Note: the PDK is modified. The flow below ran on ASAP7 with modified .lib files, in which the cells' delays, pin capacitances and power were randomly rescaled. The results are therefore not those of the original ASAP7. The other PDK files (.lef, .gds, wire RC) are unchanged.

`src/rtl/axis_trace_tx.sv`:
```
// rtl/axis_trace_tx.sv - timestamped trace event packer driving an AXIS master port
//
// Purpose: stamps each captured event with a free-running timestamp and emits
// it as one {id, timestamp} beat. Beats are grouped into C_PKT_LEN-beat packets
// delimited by tlast. A packet left idle for C_FLUSH_TIMEOUT cycles is closed by
// a marker beat {all-ones, timestamp}. Events that find the output beat occupied
// are dropped and counted.
//
// Ports:
//   clk, reset           single clock, synchronous active-high reset
//   enable               event capture enable (disabled strobes are not drops)
//   event_valid/event_id one-cycle event strobe and its identifier
//   out_tdata/out_tvalid/out_tready/out_tlast  AXIS master (FIFO write side)
//   dropped_count        saturating count of dropped events
module axis_trace_tx #(
   parameter int C_DATA_WIDTH    = 32,
   parameter int C_ID_WIDTH      = 8,
   parameter int C_PKT_LEN       = 4,
   parameter int C_FLUSH_TIMEOUT = 64
) (
   input  logic                    clk,
   input  logic                    reset,
   input  logic                    enable,
   input  logic                    event_valid,
   input  logic [C_ID_WIDTH-1:0]   event_id,
   output logic [C_DATA_WIDTH-1:0] out_tdata,
   output logic                    out_tvalid,
   input  logic                    out_tready,
   output logic                    out_tlast,
   output logic [15:0]             dropped_count
);

   localparam int TS_W = C_DATA_WIDTH - C_ID_WIDTH;
   localparam int BC_W = $clog2(C_PKT_LEN);
   localparam int TC_W = $clog2(C_FLUSH_TIMEOUT + 1);

   typedef enum logic [1:0] {S_IDLE, S_PKT, S_FLUSH} state_t;

   state_t                  state_q;
   logic [TS_W-1:0]         ts_q;
   logic [TS_W-1:0]         ts_d;
   logic [BC_W-1:0]         bcnt_q;
   logic [TC_W-1:0]         tcnt_q;
   logic [15:0]             drop_q;
   logic [15:0]             drop_d;
   logic [C_DATA_WIDTH-1:0] tdata_q;
   logic                    tvalid_q;
   logic                    tlast_q;

   logic ev;
   logic slot_free;
   logic expire;
   logic flush_due;
   logic pkt_end;

   assign ev        = enable && event_valid;
   // The beat register may be overwritten when empty or when its beat is
   // handed off in this same cycle.
   assign slot_free = !tvalid_q || out_tready;
   // Expiry is the idle cycle in which tcnt would reach the timeout, so the
   // marker can be loaded in that cycle and appear one cycle later.
   assign expire    = (state_q == S_PKT) && !ev &&
                      (tcnt_q == TC_W'(C_FLUSH_TIMEOUT - 1));
   assign flush_due = (state_q == S_FLUSH) || expire;
   // An event accepted while a flush is pending closes the packet itself.
   assign pkt_end   = (bcnt_q == BC_W'(C_PKT_LEN - 1)) || (state_q == S_FLUSH);
   assign ts_d      = ts_q + 1'b1;
   assign drop_d    = (drop_q == 16'hFFFF) ? drop_q : drop_q + 16'd1;

   always_ff @(posedge clk) begin
      if (reset) begin
         state_q  <= S_IDLE;
         ts_q     <= '0;
         bcnt_q   <= '0;
         tcnt_q   <= '0;
         drop_q   <= '0;
         tdata_q  <= '0;
         tvalid_q <= 1'b0;
         tlast_q  <= 1'b0;
      end else begin
         ts_q <= ts_d;
         // Handshake empties the register unless a load below refills it.
         if (tvalid_q && out_tready) begin
            tvalid_q <= 1'b0;
         end
         if (ev) begin
            tcnt_q <= '0;
            if (slot_free) begin
               tvalid_q <= 1'b1;
               tdata_q  <= {event_id, ts_q};
               if (pkt_end) begin
                  tlast_q <= 1'b1;
                  bcnt_q  <= '0;
                  state_q <= S_IDLE;
               end else begin
                  tlast_q <= 1'b0;
                  bcnt_q  <= bcnt_q + 1'b1;
                  state_q <= S_PKT;
               end
            end else begin
               drop_q <= drop_d;
            end
         end else if (flush_due) begin
            if (slot_free) begin
               tvalid_q <= 1'b1;
               tdata_q  <= {{C_ID_WIDTH{1'b1}}, ts_q};
               tlast_q  <= 1'b1;
               bcnt_q   <= '0;
               tcnt_q   <= '0;
               state_q  <= S_IDLE;
            end else begin
               state_q  <= S_FLUSH;
            end
         end else if (state_q == S_PKT) begin
            tcnt_q <= tcnt_q + 1'b1;
         end
      end
   end

   assign out_tdata     = tdata_q;
   assign out_tvalid    = tvalid_q;
   assign out_tlast     = tlast_q;
   assign dropped_count = drop_q;

endmodule

```
`config.mk`:
```
export PLATFORM = asap7
export DESIGN_NAME = axis_trace_tx
export DESIGN_NICKNAME = d
export VERILOG_FILES = /design/src/rtl/axis_trace_tx.sv
export SDC_FILE = /design/constraint.sdc
export NUM_CORES = 1
export LEC_CHECK = 0
export BC_NLDM_LIB_FILES = /design/modified/asap7sc7p5t_AO_RVT_FF_nldm_211120.lib /design/modified/asap7sc7p5t_INVBUF_RVT_FF_nldm_220122.lib /design/modified/asap7sc7p5t_OA_RVT_FF_nldm_211120.lib /design/modified/asap7sc7p5t_SIMPLE_RVT_FF_nldm_211120.lib /design/modified/asap7sc7p5t_SEQ_RVT_FF_nldm_220123.lib
export BUFFER_PORTS_ARGS = -buffer_cell BUFx2_ASAP7_75t_R
export CELL_PAD_IN_SITES_DETAIL_PLACEMENT = 1
export CELL_PAD_IN_SITES_GLOBAL_PLACEMENT = 1
export CORE_ASPECT_RATIO = 0.6
export CORE_MARGIN = 1
export CORE_UTILIZATION = 47
export CORNER = BC
export CTS_CLUSTER_DIAMETER = 25
export DETAILED_ROUTE_END_ITERATION = 10
export GPL_TIMING_DRIVEN = 0
export PLACE_DENSITY = 0.91
export SYNTH_ARGS = -nofsm -noshare
export SYNTH_HDL_FRONTEND = slang
export SYNTH_SLANG_ARGS = --single-unit
```
`constraint.sdc`:
```
# times in ps, capacitances in fF
create_clock -name clk -period 294 [get_ports clk]
set_input_delay 44.1 -clock clk [delete_from_list [all_inputs] [get_ports clk]]
set_output_delay 44.1 -clock clk [all_outputs]
set_load 1 [all_outputs]
```
`asap7_excerpts/config.mk`:
```
# From asap7/config.mk (excerpt)
# A value set with ?= is a default, which the design's own settings replace.
export DONT_USE_CELLS          = *x1p*_ASAP7* *xp*_ASAP7*
export DONT_USE_CELLS          += SDF* ICG*
export IO_PLACER_H             ?= M4
export IO_PLACER_V             ?= M5
export MIN_ROUTING_LAYER       ?= M2
export MIN_CLK_ROUTING_LAYER   ?= M4
export MAX_ROUTING_LAYER       ?= M7
```
`asap7_excerpts/tech.lef`:
```
# From asap7/lef/asap7_tech_1x_201209.lef (excerpt)
LAYER M2
  TYPE ROUTING ;
  DIRECTION HORIZONTAL ;
  WIDTH 0.018 ;
  PITCH 0.045 0.036 ;
END M2
LAYER M3
  TYPE ROUTING ;
  DIRECTION VERTICAL ;
  PITCH 0.036 ;
  WIDTH 0.018 ;
END M3
LAYER M4
  TYPE ROUTING ;
  DIRECTION HORIZONTAL ;
  PITCH 0.048 ;
  WIDTH 0.024 ;
END M4
LAYER M5
  TYPE ROUTING ;
  DIRECTION VERTICAL ;
  PITCH 0.048 ;
  WIDTH 0.024 ;
END M5
LAYER M6
  TYPE ROUTING ;
  DIRECTION HORIZONTAL ;
  PITCH 0.064 ;
  WIDTH 0.032 ;
END M6
LAYER M7
  TYPE ROUTING ;
  DIRECTION VERTICAL ;
  PITCH 0.064 ;
  WIDTH 0.032 ;
  TYPE ROUTING ;
  DIRECTION VERTICAL ;
END M7
# From asap7/lef/asap7sc7p5t_28_R_1x_220121a.lef (excerpt)
SITE asap7sc7p5t
  CLASS CORE ;
  SIZE 0.054 BY 0.270 ;
END asap7sc7p5t
```
`asap7_excerpts/setRC.tcl`:
```
# From asap7/setRC.tcl (excerpt)
# kohm/um and fF/um, for estimates until the routed wires are extracted.
set_layer_rc -layer M2 -resistance 4.62311E-02 -capacitance 1.84542E-01
set_layer_rc -layer M3 -resistance 3.63251E-02 -capacitance 1.53955E-01
set_layer_rc -layer M4 -resistance 2.03083E-02 -capacitance 1.89434E-01
set_layer_rc -layer M5 -resistance 1.93005E-02 -capacitance 1.71593E-01
set_layer_rc -layer M6 -resistance 1.18619E-02 -capacitance 1.76146E-01
set_layer_rc -layer M7 -resistance 1.25311E-02 -capacitance 1.47030E-01
set_wire_rc -signal -resistance 3.23151E-02 -capacitance 1.73323E-01
set_wire_rc -clock -resistance 5.13971E-02 -capacitance 1.44549E-01
```
`asap7_excerpts/modified/cells.lib`:
```
/* modified .lib: these are not the original PDK's values */
/* Excerpt of the modified library that the flow read. Cells: for some kinds of gate, the type with
   the most total area after synthesis. It also covers part of the worst setup path after synthesis.
   Some of that path's arcs have their delay table, with only the index points near the path's slews
   and loads. The other tables are samples, cut to their first index points. All files have the
   units and conditions of the first. Everything else is left out. */
/* /design/modified/asap7sc7p5t_AO_RVT_FF_nldm_211120.lib (modified) */
library (asap7sc7p5t_AO_RVT_FF_nldm_211120) {
  delay_model : table_lookup;
  capacitive_load_unit (1,ff);
  leakage_power_unit : "1pW";
  time_unit : "1ps";
  voltage_unit : "1V";
  input_threshold_pct_fall : 50;
  input_threshold_pct_rise : 50;
  nom_voltage : 0.77;
  output_threshold_pct_fall : 50;
  output_threshold_pct_rise : 50;
  slew_lower_threshold_pct_fall : 10;
  slew_lower_threshold_pct_rise : 10;
  slew_upper_threshold_pct_fall : 90;
  slew_upper_threshold_pct_rise : 90;
  lu_table_template (delay_template_7x7_x1) {
    variable_1 : input_net_transition;
    variable_2 : total_output_net_capacitance;
  }
  power_lut_template (power_template_7x7_x1) {
    variable_1 : input_transition_time;
    variable_2 : total_output_net_capacitance;
  }
  cell (AOI211x1_ASAP7_75t_R) {
    area : 0.17496;
    leakage_power () {
      value : 68.1822;
    }
    pin (Y) {
      direction : output;
      function : "(!A1 * !B * !C) + (!A2 * !B * !C)";
      timing () {
        related_pin : "A2";
        timing_sense : negative_unate;
        timing_type : combinational;
        cell_rise (delay_template_7x7_x1) {
          index_1 ("20, 40");
          index_2 ("0.72, 1.44, 2.88");
          values ( \
            "14.182, 17.9791, 24.8816", \
            "16.3604, 20.6242, 28.3147" \
          );
        }
      }
      internal_power () {
        related_pin : "C";
        when : "(!A1 * !A2 * !B)";
        rise_power (power_template_7x7_x1) {
          index_1 ("5, 10");
          index_2 ("0.72, 1.44, 2.88");
          values ( \
            "0.171896, 0.174894, 0.177594", \
            "0.168062, 0.170098, 0.17288" \
          );
        }
      }
    }
    pin (A1) {
      direction : input;
      capacitance : 1.08061;
    }
    pin (A2) {
      direction : input;
      capacitance : 1.17646;
    }
    pin (B) {
      direction : input;
      capacitance : 1.15059;
    }
    pin (C) {
      direction : input;
      capacitance : 1.25042;
    }
  }
}
/* /design/modified/asap7sc7p5t_INVBUF_RVT_FF_nldm_220122.lib (modified) */
library (asap7sc7p5t_INVBUF_RVT_FF_nldm_211120) {
  lu_table_template (delay_template_7x7_x1) {
    variable_1 : input_net_transition;
    variable_2 : total_output_net_capacitance;
  }
  power_lut_template (power_template_7x7_x1) {
    variable_1 : input_transition_time;
    variable_2 : total_output_net_capacitance;
  }
  cell (BUFx2_ASAP7_75t_R) {
    area : 0.0729;
    leakage_power () {
      value : 127.859;
    }
    pin (Y) {
      direction : output;
      function : "A";
    }
    pin (A) {
      direction : input;
      capacitance : 0.542419;
    }
  }
  cell (BUFx3_ASAP7_75t_R) {
    area : 0.08748;
    pin (Y) {
      direction : output;
      function : "A";
      timing () {
        related_pin : "A";
        timing_sense : positive_unate;
        timing_type : combinational;
        cell_fall (delay_template_7x7_x1) {
          index_1 ("5, 10, 20, 40");
          index_2 ("2.88, 5.76, 11.52, 23.04");
          values ( \
            "16.8186, 20.1326, 25.9858, 37.0587", \
            "18.789, 22.0947, 27.9502, 39.0399", \
            "22.5472, 25.8591, 31.7302, 42.811", \
            "28.2961, 31.7549, 37.7416, 48.8749" \
          );
        }
      }
    }
    pin (A) {
      direction : input;
      capacitance : 0.651902;
    }
  }
  cell (INVx1_ASAP7_75t_R) {
    area : 0.04374;
    leakage_power () {
      value : 30.3331;
    }
    pin (Y) {
      direction : output;
      function : "!A";
      timing () {
        related_pin : "A";
        timing_sense : negative_unate;
        timing_type : combinational;
        cell_rise (delay_template_7x7_x1) {
          index_1 ("5, 10");
          index_2 ("0.72, 1.44");
          values ( \
            "6.33211, 8.73981", \
            "8.13408, 10.7901" \
          );
        }
      }
      internal_power () {
        related_pin : "A";
        rise_power (power_template_7x7_x1) {
          index_1 ("5, 10, 20");
          index_2 ("0.72, 1.44");
          values ( \
            "0.124891, 0.128626", \
            "0.120249, 0.122497", \
            "0.12187, 0.122749" \
          );
        }
      }
    }
    pin (A) {
      direction : input;
      capacitance : 0.608507;
    }
  }
}
/* /design/modified/asap7sc7p5t_OA_RVT_FF_nldm_211120.lib (modified) */
library (asap7sc7p5t_OA_RVT_FF_nldm_211120) {
  lu_table_template (delay_template_7x7_x1) {
    variable_1 : input_net_transition;
    variable_2 : total_output_net_capacitance;
  }
  cell (OA211x2_ASAP7_75t_R) {
    area : 0.11664;
    leakage_power () {
      value : 101.08;
    }
    pin (Y) {
      direction : output;
      function : "(A1 * B * C) + (A2 * B * C)";
      timing () {
        related_pin : "A1";
        timing_sense : positive_unate;
        timing_type : combinational;
        cell_rise (delay_template_7x7_x1) {
          index_1 ("5, 10");
          index_2 ("1.44, 2.88, 5.76");
          values ( \
            "21.4885, 24.6903, 29.9784", \
            "23.0644, 26.1599, 31.4735" \
          );
        }
      }
    }
    pin (A1) {
      direction : input;
      capacitance : 0.476226;
    }
    pin (A2) {
      direction : input;
      capacitance : 0.501969;
    }
    pin (B) {
      direction : input;
      capacitance : 0.384575;
    }
    pin (C) {
      direction : input;
      capacitance : 0.39359;
    }
  }
}
/* /design/modified/asap7sc7p5t_SIMPLE_RVT_FF_nldm_211120.lib (modified) */
library (asap7sc7p5t_SIMPLE_RVT_FF_nldm_250407) {
  lu_table_template (delay_template_7x7) {
    variable_1 : input_net_transition;
    variable_2 : total_output_net_capacitance;
  }
  cell (AND3x1_ASAP7_75t_R) {
    area : 0.08748;
    cell_leakage_power : 64.4823;
    leakage_power () {
      value : 64.4823;
    }
    pin (Y) {
      direction : output;
      function : "(A * B * C)";
      timing () {
        related_pin : "A";
        timing_sense : positive_unate;
        timing_type : combinational;
        cell_rise (delay_template_7x7) {
          index_1 ("5, 10, 20");
          index_2 ("0.72, 1.44");
          values ( \
            "22.9292, 26.6558", \
            "24.7572, 28.463", \
            "28.3806, 32.1059" \
          );
        }
      }
    }
    pin (A) {
      direction : input;
      capacitance : 0.836252;
    }
    pin (B) {
      direction : input;
      capacitance : 0.783932;
    }
    pin (C) {
      direction : input;
      capacitance : 0.826134;
    }
  }
  cell (NAND2x1_ASAP7_75t_R) {
    area : 0.08748;
    cell_leakage_power : 62.7996;
    leakage_power () {
      value : 62.7996;
    }
    pin (Y) {
      direction : output;
      function : "(!A) + (!B)";
      timing () {
        related_pin : "A";
        timing_sense : negative_unate;
        timing_type : combinational;
        cell_rise (delay_template_7x7) {
          index_1 ("5, 10");
          index_2 ("0.72, 1.44");
          values ( \
            "7.83249, 9.85477", \
            "9.48792, 11.5223" \
          );
        }
      }
    }
    pin (A) {
      direction : input;
      capacitance : 0.906343;
    }
    pin (B) {
      direction : input;
      capacitance : 0.907662;
    }
  }
  cell (NOR2x1_ASAP7_75t_R) {
    area : 0.08748;
    cell_leakage_power : 53.2126;
    leakage_power () {
      value : 53.2126;
    }
    pin (Y) {
      direction : output;
      function : "(!A * !B)";
      timing () {
        related_pin : "A";
        timing_sense : negative_unate;
        timing_type : combinational;
        cell_rise (delay_template_7x7) {
          index_1 ("5, 10, 20");
          index_2 ("0.72, 1.44");
          values ( \
            "12.2873, 15.7083", \
            "14.4944, 18.0246", \
            "17.3378, 21.5468" \
          );
        }
      }
    }
    pin (A) {
      direction : input;
      capacitance : 0.936918;
    }
    pin (B) {
      direction : input;
      capacitance : 0.949603;
    }
  }
  cell (OR3x1_ASAP7_75t_R) {
    area : 0.08748;
    cell_leakage_power : 106.298;
    leakage_power () {
      value : 106.298;
    }
    pin (Y) {
      direction : output;
      function : "(A) + (B) + (C)";
    }
    pin (A) {
      direction : input;
      capacitance : 0.640621;
    }
    pin (B) {
      direction : input;
      capacitance : 0.600923;
    }
    pin (C) {
      direction : input;
      capacitance : 0.633343;
    }
  }
  cell (OR4x1_ASAP7_75t_R) {
    area : 0.10206;
    pin (Y) {
      direction : output;
      function : "(A) + (B) + (C) + (D)";
      timing () {
        related_pin : "A";
        timing_sense : positive_unate;
        timing_type : combinational;
        cell_fall (delay_template_7x7) {
          index_1 ("10, 20");
          index_2 ("2.88, 5.76");
          values ( \
            "40.0311, 50.4845", \
            "43.5765, 54.0384" \
          );
        }
      }
    }
    pin (A) {
      direction : input;
      capacitance : 0.643791;
    }
    pin (B) {
      direction : input;
      capacitance : 0.601372;
    }
    pin (C) {
      direction : input;
      capacitance : 0.600087;
    }
    pin (D) {
      direction : input;
      capacitance : 0.617834;
    }
  }
  cell (OR5x1_ASAP7_75t_R) {
    area : 0.11664;
    pin (Y) {
      direction : output;
      function : "(A) + (B) + (C) + (D) + (E)";
      timing () {
        related_pin : "D";
        timing_sense : positive_unate;
        timing_type : combinational;
        cell_fall (delay_template_7x7) {
          index_1 ("20, 40, 80");
          index_2 ("0.72, 1.44");
          values ( \
            "44.3548, 48.5478", \
            "48.0376, 52.2687", \
            "53.0751, 57.4373" \
          );
        }
      }
    }
    pin (A) {
      direction : input;
      capacitance : 0.555993;
    }
    pin (B) {
      direction : input;
      capacitance : 0.512028;
    }
    pin (C) {
      direction : input;
      capacitance : 0.510065;
    }
    pin (D) {
      direction : input;
      capacitance : 0.510462;
    }
    pin (E) {
      direction : input;
      capacitance : 0.550416;
    }
  }
  cell (XNOR2x2_ASAP7_75t_R) {
    area : 0.16038;
    cell_leakage_power : 200.675;
    leakage_power () {
      value : 200.675;
    }
    pin (Y) {
      direction : output;
      function : "(A * B) + (!A * !B)";
      timing () {
        related_pin : "A";
        timing_sense : non_unate;
        timing_type : combinational;
        cell_rise (delay_template_7x7) {
          index_1 ("5, 10, 20");
          index_2 ("1.44, 2.88");
          values ( \
            "22.8088, 25.303", \
            "24.0798, 26.5799", \
            "26.3042, 28.8011" \
          );
        }
      }
    }
    pin (A) {
      direction : input;
      capacitance : 1.29869;
    }
    pin (B) {
      direction : input;
      capacitance : 1.21721;
    }
  }
}
/* /design/modified/asap7sc7p5t_SEQ_RVT_FF_nldm_220123.lib (modified) */
library (asap7sc7p5t_SEQ_RVT_FF_nldm_220123) {
  lu_table_template (delay_template_7x7) {
    variable_1 : input_net_transition;
    variable_2 : total_output_net_capacitance;
  }
  power_lut_template (passive_power_template_7x1) {
    variable_1 : input_transition_time;
  }
  cell (DFFHQNx1_ASAP7_75t_R) {
    area : 0.2916;
    leakage_power () {
      value : 128.093;
    }
    pin (QN) {
      direction : output;
      function : "IQN";
      timing () {
        related_pin : "CLK";
        timing_sense : non_unate;
        timing_type : rising_edge;
        cell_fall (delay_template_7x7) {
          index_1 ("5, 10");
          index_2 ("0.72, 1.44");
          values ( \
            "31.2544, 34.7153", \
            "32.7336, 36.1976" \
          );
        }
      }
    }
    pin (CLK) {
      direction : input;
      capacitance : 0.662953;
      internal_power () {
        when : "(!D * !QN)";
        fall_power (passive_power_template_7x1) {
          index_1 ("5, 10, 20");
          values ( \
            "0.729938, 0.724046, 0.718802" \
          );
        }
      }
    }
    pin (D) {
      direction : input;
      capacitance : 0.789114;
    }
    ff (IQN,IQNN) {
      clocked_on : "CLK";
      next_state : "!D";
    }
  }
}
```
Results with the modified .lib:
Word-level counts from Yosys, hierarchy flattened
Cells that the tools add are included.
{"block": "totals", "reg_bits": 85, "out_inout_bits": 50}
{"block": "classes", "add_sub_neg": 4, "eq_ne": 7, "n_mux": 26, "bitwise_logic": 2, "n_reduce_logical": 16}
{"operator": "$mux W32", "count": 4}
{"operator": "$add A24 B1 Y24 const B", "count": 1}
{"operator": "$mux W7", "count": 3}
{"operator": "$mux W2", "count": 9}
{"operator": "$add A16 B1 Y16 const B", "count": 1}
{"operator": "$eq A16 B16 Y1 const B", "count": 1}
{"operator": "$mux W1", "count": 10}
{"operator": "$add A7 B1 Y7 const B", "count": 1}
{"operator": "$eq A7 B6 Y1 const B", "count": 1}
{"operator": "$reduce_and A2 Y1", "count": 3}
{"operator": "$eq A2 B2 Y1 const B", "count": 2}
{"operator": "$logic_and A1 B1 Y1", "count": 4}
{"operator": "$reduce_bool A2 Y1", "count": 2}
{"operator": "$logic_or A1 B1 Y1", "count": 3}
{"operator": "$reduce_and A3 Y1", "count": 1}
{"operator": "$add A2 B1 Y2 const B", "count": 1}
{"operator": "$eq A2 B1 Y1 const B", "count": 1}
{"operator": "$logic_not A1 Y1", "count": 2}
{"operator": "$ne A2 B1 Y1 const B", "count": 1}
{"operator": "$ne A2 B2 Y1 const B", "count": 1}
{"operator": "$not A1 Y1", "count": 2}
{"operator": "$reduce_or A2 Y1", "count": 1}

Depth between registers and ports, before layout
{"block": "depth", "depth_word": 7, "mapped_depth": 7, "depth_no_buf": 4}

Least setup slack after synthesis
Ideal clock, no wire load.
{"block": "synth_timing", "path_type": "flip-flop to flip-flop", "startpoint": "register tcnt_q[0]", "endpoint": "register tdata_q[10], in the netlist out_tdata[10]", "setup_ps": 12.4, "arrival_time_ps": 247.0, "required_ps": 281.6, "slack_ps": 34.6, "path_stages_with_launch": 8, "path_buffers": 3, "cell_sequence": "DFFHQNx1 > BUFx3 > OR4x1 > OR5x1 > BUFx3 > BUFx3 > AOI211x1 > AOI211x1"}
{"block": "synth_between", "elab_chain_cells": 5}
{"element": "from (decl)", "line": "43", "source": "logic [TC_W-1:0] tcnt_q;"}
{"element": "from (signal assigned)", "line": "115", "source": "tcnt_q <= tcnt_q + 1'b1;"}
{"element": "$eq A7 B6 Y1", "line": "63", "source": "(tcnt_q == TC_W'(C_FLUSH_TIMEOUT - 1));"}
{"element": "$logic_and A1 B1 Y1", "line": "62", "source": "assign expire = (state_q == S_PKT) && !ev &&"}
{"element": "$logic_or A1 B1 Y1", "line": "64", "source": "assign flush_due = (state_q == S_FLUSH) || expire;"}
{"element": "$reduce_bool A2 Y1 (no line)"}
{"element": "$reduce_and A2 Y1 (no line)"}
{"element": "to (signal assigned)", "line": "90", "source": "tdata_q <= {event_id, ts_q};"}
{"element": "to (signal assigned)", "line": "106", "source": "tdata_q <= {{C_ID_WIDTH{1'b1}}, ts_q};"}
{"element": "to (decl)", "line": "46", "source": "logic [C_DATA_WIDTH-1:0] tdata_q;"}
Every way passes these cells.
A chain may end at the register's enable or synchronous reset.

Worst setup path after layout
{"block": "layout_timing", "startpoint": "register tcnt_q[0]", "endpoint": "register tdata_q[4], in the netlist out_tdata[4]"}
Same word-level chain as after synthesis.

Use of the excerpt's cells after synthesis
{"cell": "DFFHQNx1", "count": 85, "total_area_um2": 24.786}
{"cell": "AOI211x1", "count": 53, "total_area_um2": 9.273}
{"cell": "INVx1", "count": 95, "total_area_um2": 4.155}
{"cell": "AND3x1", "count": 31, "total_area_um2": 2.712}
{"cell": "OR3x1", "count": 22, "total_area_um2": 1.925}
{"cell": "BUFx2", "count": 22, "total_area_um2": 1.604}
{"cell": "NOR2x1", "count": 16, "total_area_um2": 1.400}
{"cell": "OA211x2", "count": 10, "total_area_um2": 1.166}
{"cell": "NAND2x1", "count": 13, "total_area_um2": 1.137}
{"cell": "OR4x1", "count": 10, "total_area_um2": 1.021}
{"cell": "OR5x1", "count": 6, "total_area_um2": 0.700}
{"cell": "BUFx3", "count": 4, "total_area_um2": 0.350}
{"cell": "XNOR2x2", "count": 2, "total_area_um2": 0.321}
{"cell": "other types (20)", "count": 114, "total_area_um2": 14.901}
{"cell": "total", "count": 483, "total_area_um2": 65.450}

Cell delays on the worst setup path before layout
Ideal clock, no wire load.
{"block": "synth_launch", "path_type": "flip-flop to flip-flop", "launch_clock_arrival_ps": 0.0}
{"cell": "DFFHQNx1", "arc": "CLK to QN", "edges": "rise to fall", "input_slew_ps": 0.0, "output_load_fF": 0.65, "cell_delay_ps": 29.4, "t_out_ps": 29.4}
{"cell": "BUFx3", "arc": "A to Y", "edges": "fall to fall", "input_slew_ps": 12.1, "output_load_fF": 6.02, "cell_delay_ps": 23.1, "t_out_ps": 52.6}
{"cell": "OR4x1", "arc": "A to Y", "edges": "fall to fall", "input_slew_ps": 16.2, "output_load_fF": 4.85, "cell_delay_ps": 49.4, "t_out_ps": 102.0}
{"cell": "OR5x1", "arc": "D to Y", "edges": "fall to fall", "input_slew_ps": 39.7, "output_load_fF": 1.40, "cell_delay_ps": 52.0, "t_out_ps": 153.9}
{"cell": "BUFx3", "arc": "A to Y", "edges": "fall to fall", "input_slew_ps": 20.3, "output_load_fF": 9.01, "cell_delay_ps": 29.3, "t_out_ps": 183.2}
{"cell": "BUFx3", "arc": "A to Y", "edges": "fall to fall", "input_slew_ps": 22.1, "output_load_fF": 11.76, "cell_delay_ps": 32.6, "t_out_ps": 215.8}
{"cell": "AOI211x1", "arc": "A2 to Y", "edges": "fall to rise", "input_slew_ps": 27.5, "output_load_fF": 1.13, "cell_delay_ps": 17.3, "t_out_ps": 233.1}
{"cell": "AOI211x1", "arc": "B to Y", "edges": "rise to fall", "input_slew_ps": 25.5, "output_load_fF": 0.79, "cell_delay_ps": 13.9, "t_out_ps": 247.0}
{"block": "synth_path_end", "arrival_time_ps": 247.0, "required_ps": 281.6, "slack_ps": 34.6}

Results with the modified .lib:
==> metrics.txt <==
outcome=finished clean; clock insertion delay at the later pin of the skew report=62 ps; Slew @ Worst Pin=74.1 ps; top post-synthesis cells by area=DFFHQNx1, AOI211x1, INVx1; top post-synthesis cells by count=INVx1, DFFHQNx1, AOI211x1, AND3x1; first-pass GRT wire length=2280 um; Die X-Extent=17.2 um; unrepaired setup endpoints after global routing=no; Mapped Cells=483; Pins Over Slew Limit=0; final cell count without fillers=627; Routed Antenna Nets=0; cts-stage hold buffer count=0; capture point of the worst reg-to-reg path=out_tdata[4]; Post-CTS Setup Inserts=0; Syn Area/Cell=0.136 um^2; Yosys reg bits=85; final core utilization=55.3%; Pwr per Cell Area=12900 nW/um^2; worst hold endpoint=out_tdata[29]; Crit Path Max Fanout=10; largest net degree at the start of global routing=15; Max-cap violations=0; maximum buffer depth of the clock tree=2; Ports=63; largest vdd supply drop=3.85 mV; CTS resizes=0; post-synth top area cell=DFFHQNx1; drt pass-1 iters=4; clock skew=4.83 ps; Finished Cell Area=74.8 um^2; cell with the most instances after synthesis=INVx1; Core Area=135 um^2; TNS Setup=0 ps; R2R depth=7; critical path class=register to register; total CTS buffers=9; Seq/Total Area, Yosys=37.9%; ANT cells=0; top_reg_cell synth=DFFHQNx1; Fin. Hold Viols=0; Die H=11.1 um; drt wl/cell=2.25 um; Post-DP HPWL=1060 um; DRC=0; Achievable Freq=3540 MHz; placed instance count=611; DR vias=4754; Hold Path Cell Cnt=3; FF-to-FF setup slack=11 ps; top cell type's share of synthesized area=37.9%; P_leak=46.6 nW; CTS H-tree lvls=3; Initial Utilization=48.4%; Mapped Nets=496; placed cell area=71.9 um^2; Crit. End Element=register; routability cong.=0.555; gr usage total=9.05%; Critical Path AT=339 ps; Final Cycle Share=96.2%; relative slew slack=76.8%; Hold Slack=4.25 ps; Critical Path Source Type=register; Root Buffer=BUFx4; nets=569; Setup-failing EPs final=0; Tmin final=283 ps; Rows=33; Worst Hold Launch=event_id[5]; share of layout cells above drive strength 1=29.8%; CTS sink cnt=85; die area=192 um^2; worst hold path class=primary input to register; synth warn=1; grt total ovfl=0; Routed WL=1410 um; I/O Buffers=62; critical path required time=350 ps; Critical R2R Launch=tcnt_q[0]; Layout area overhead=14.2%; Via density=7.58; vias in the first global route=4649; Synth Cell Area=65.5 um^2; CTS tree=done; library cells used by synthesis=33; DR iter-0 viols=99; Clock transition at path regs=28 ps; fraction of registers with async set or reset after synthesis=0%
==> power by group <==
group          switching, mW  internal [mW]  total (mW)
combinational         0.0553         0.0319      0.0872
clock                  0.193          0.218       0.411
sequential            0.0118          0.451       0.463
total                  0.260          0.701       0.961
==> through the flow <==
stage / total power [mW] / worst slack, ps
after global routing: 0.981 / 5.26
after detailed placement: 0.567 / 15.2
after floorplan: 0.540 / 34.6
final: 0.961 / 11.1
after CTS: 0.963 / 15.8
after global placement: 0.565 / 18.0
==> placed cells by master, fill, tap and decap left out, types with 2 or more instances in the layout <==
| master | instances |
|---|---|
| BUFx24 | 3 |
| OR4x1 | 10 |
| BUFx3 | 4 |
| AO21x1 | 21 |
| BUFx2 | 84 |
| AOI21x1 | 6 |
| BUFx4 | 11 |
| INVx1 | 95 |
| OR2x2 | 7 |
| OR3x1 | 22 |
| OR5x1 | 6 |
| OA21x2 | 10 |
| XNOR2x2 | 2 |
| NAND2x1 | 13 |
| AND3x1 | 31 |
| BUFx6f | 3 |
| DFFHQNx1 | 85 |
| AND5x1 | 6 |
| AOI211x1 | 53 |
| AND2x2 | 10 |
| NOR3x1 | 6 |
| OA211x2 | 10 |
| AND4x1 | 9 |
| NOR2x1 | 16 |
| OAI21x1 | 6 |
| OA31x2 | 3 |
| AOI221x1 | 8 |
| AO31x2 | 10 |
| AO211x2 | 2 |
==> area by class of cell <==
class	count	area, um^2
clock inverter	3	0.510
buffer	32	2.71
sequential	85	24.8
inverter	95	4.16
tap	66	1.92
timing repair buffer	62	4.52
clock buffer	13	2.35
fill	918	60.4
multi-input combinational	271	33.8
==> worst max path at each step <==
| stage | startpoint | end | cells past startpoint |
|---|---|---|---|
| floorplan | tcnt_q[0] | out_tdata[10] | 7 |
| global placement | tcnt_q[0] | out_tdata[11] | 7 |
| detailed placement | tcnt_q[0] | out_tdata[17] | 7 |
| CTS | tcnt_q[0] | out_tdata[4] | 7 |
| global route | tcnt_q[0] | out_tdata[4] | 7 |
| finish | tcnt_q[0] | out_tdata[4] | 7 |
==> registers in the layout (all words and copies together) (netlist names) <==
register       flops
ts_q              24
dropped_count     16
state_q            2
out_tlast          1
tcnt_q             7
out_tdata         32
bcnt_q             2
out_tvalid         1
==> metal layers <==
layer  vias up  wire length [um]  track usage (%)
M1        1831                 -                -
M4          50               111             2.73
M5           0                36             2.00
M6           0                 0                0
M2        2644               584             21.4
M3         229               678             17.7
M7           -                 0                0
==> worst max-delay path, cell delays in order, from the launching register on <==
cell	delay, ps
DFFHQNx1	37
BUFx3	24
OR4x1	54
OR5x1	53
BUFx3	31
BUFx3	36
AOI211x1	21
AOI211x1	16
==> cell families after synthesis <==
| kind of cell | after synthesis | synth area share (%) |
|---|---|---|
| XOR/XNOR | 3 | 0.735 |
| flip-flops | 85 | 37.9 |
| AO/OA/AOI/OAI | 131 | 30.7 |
| buffers and inverters | 127 | 10.5 |
| AND/OR/NAND/NOR | 137 | 20.2 |
No activity file was read; power rests on OpenSTA's default activity.
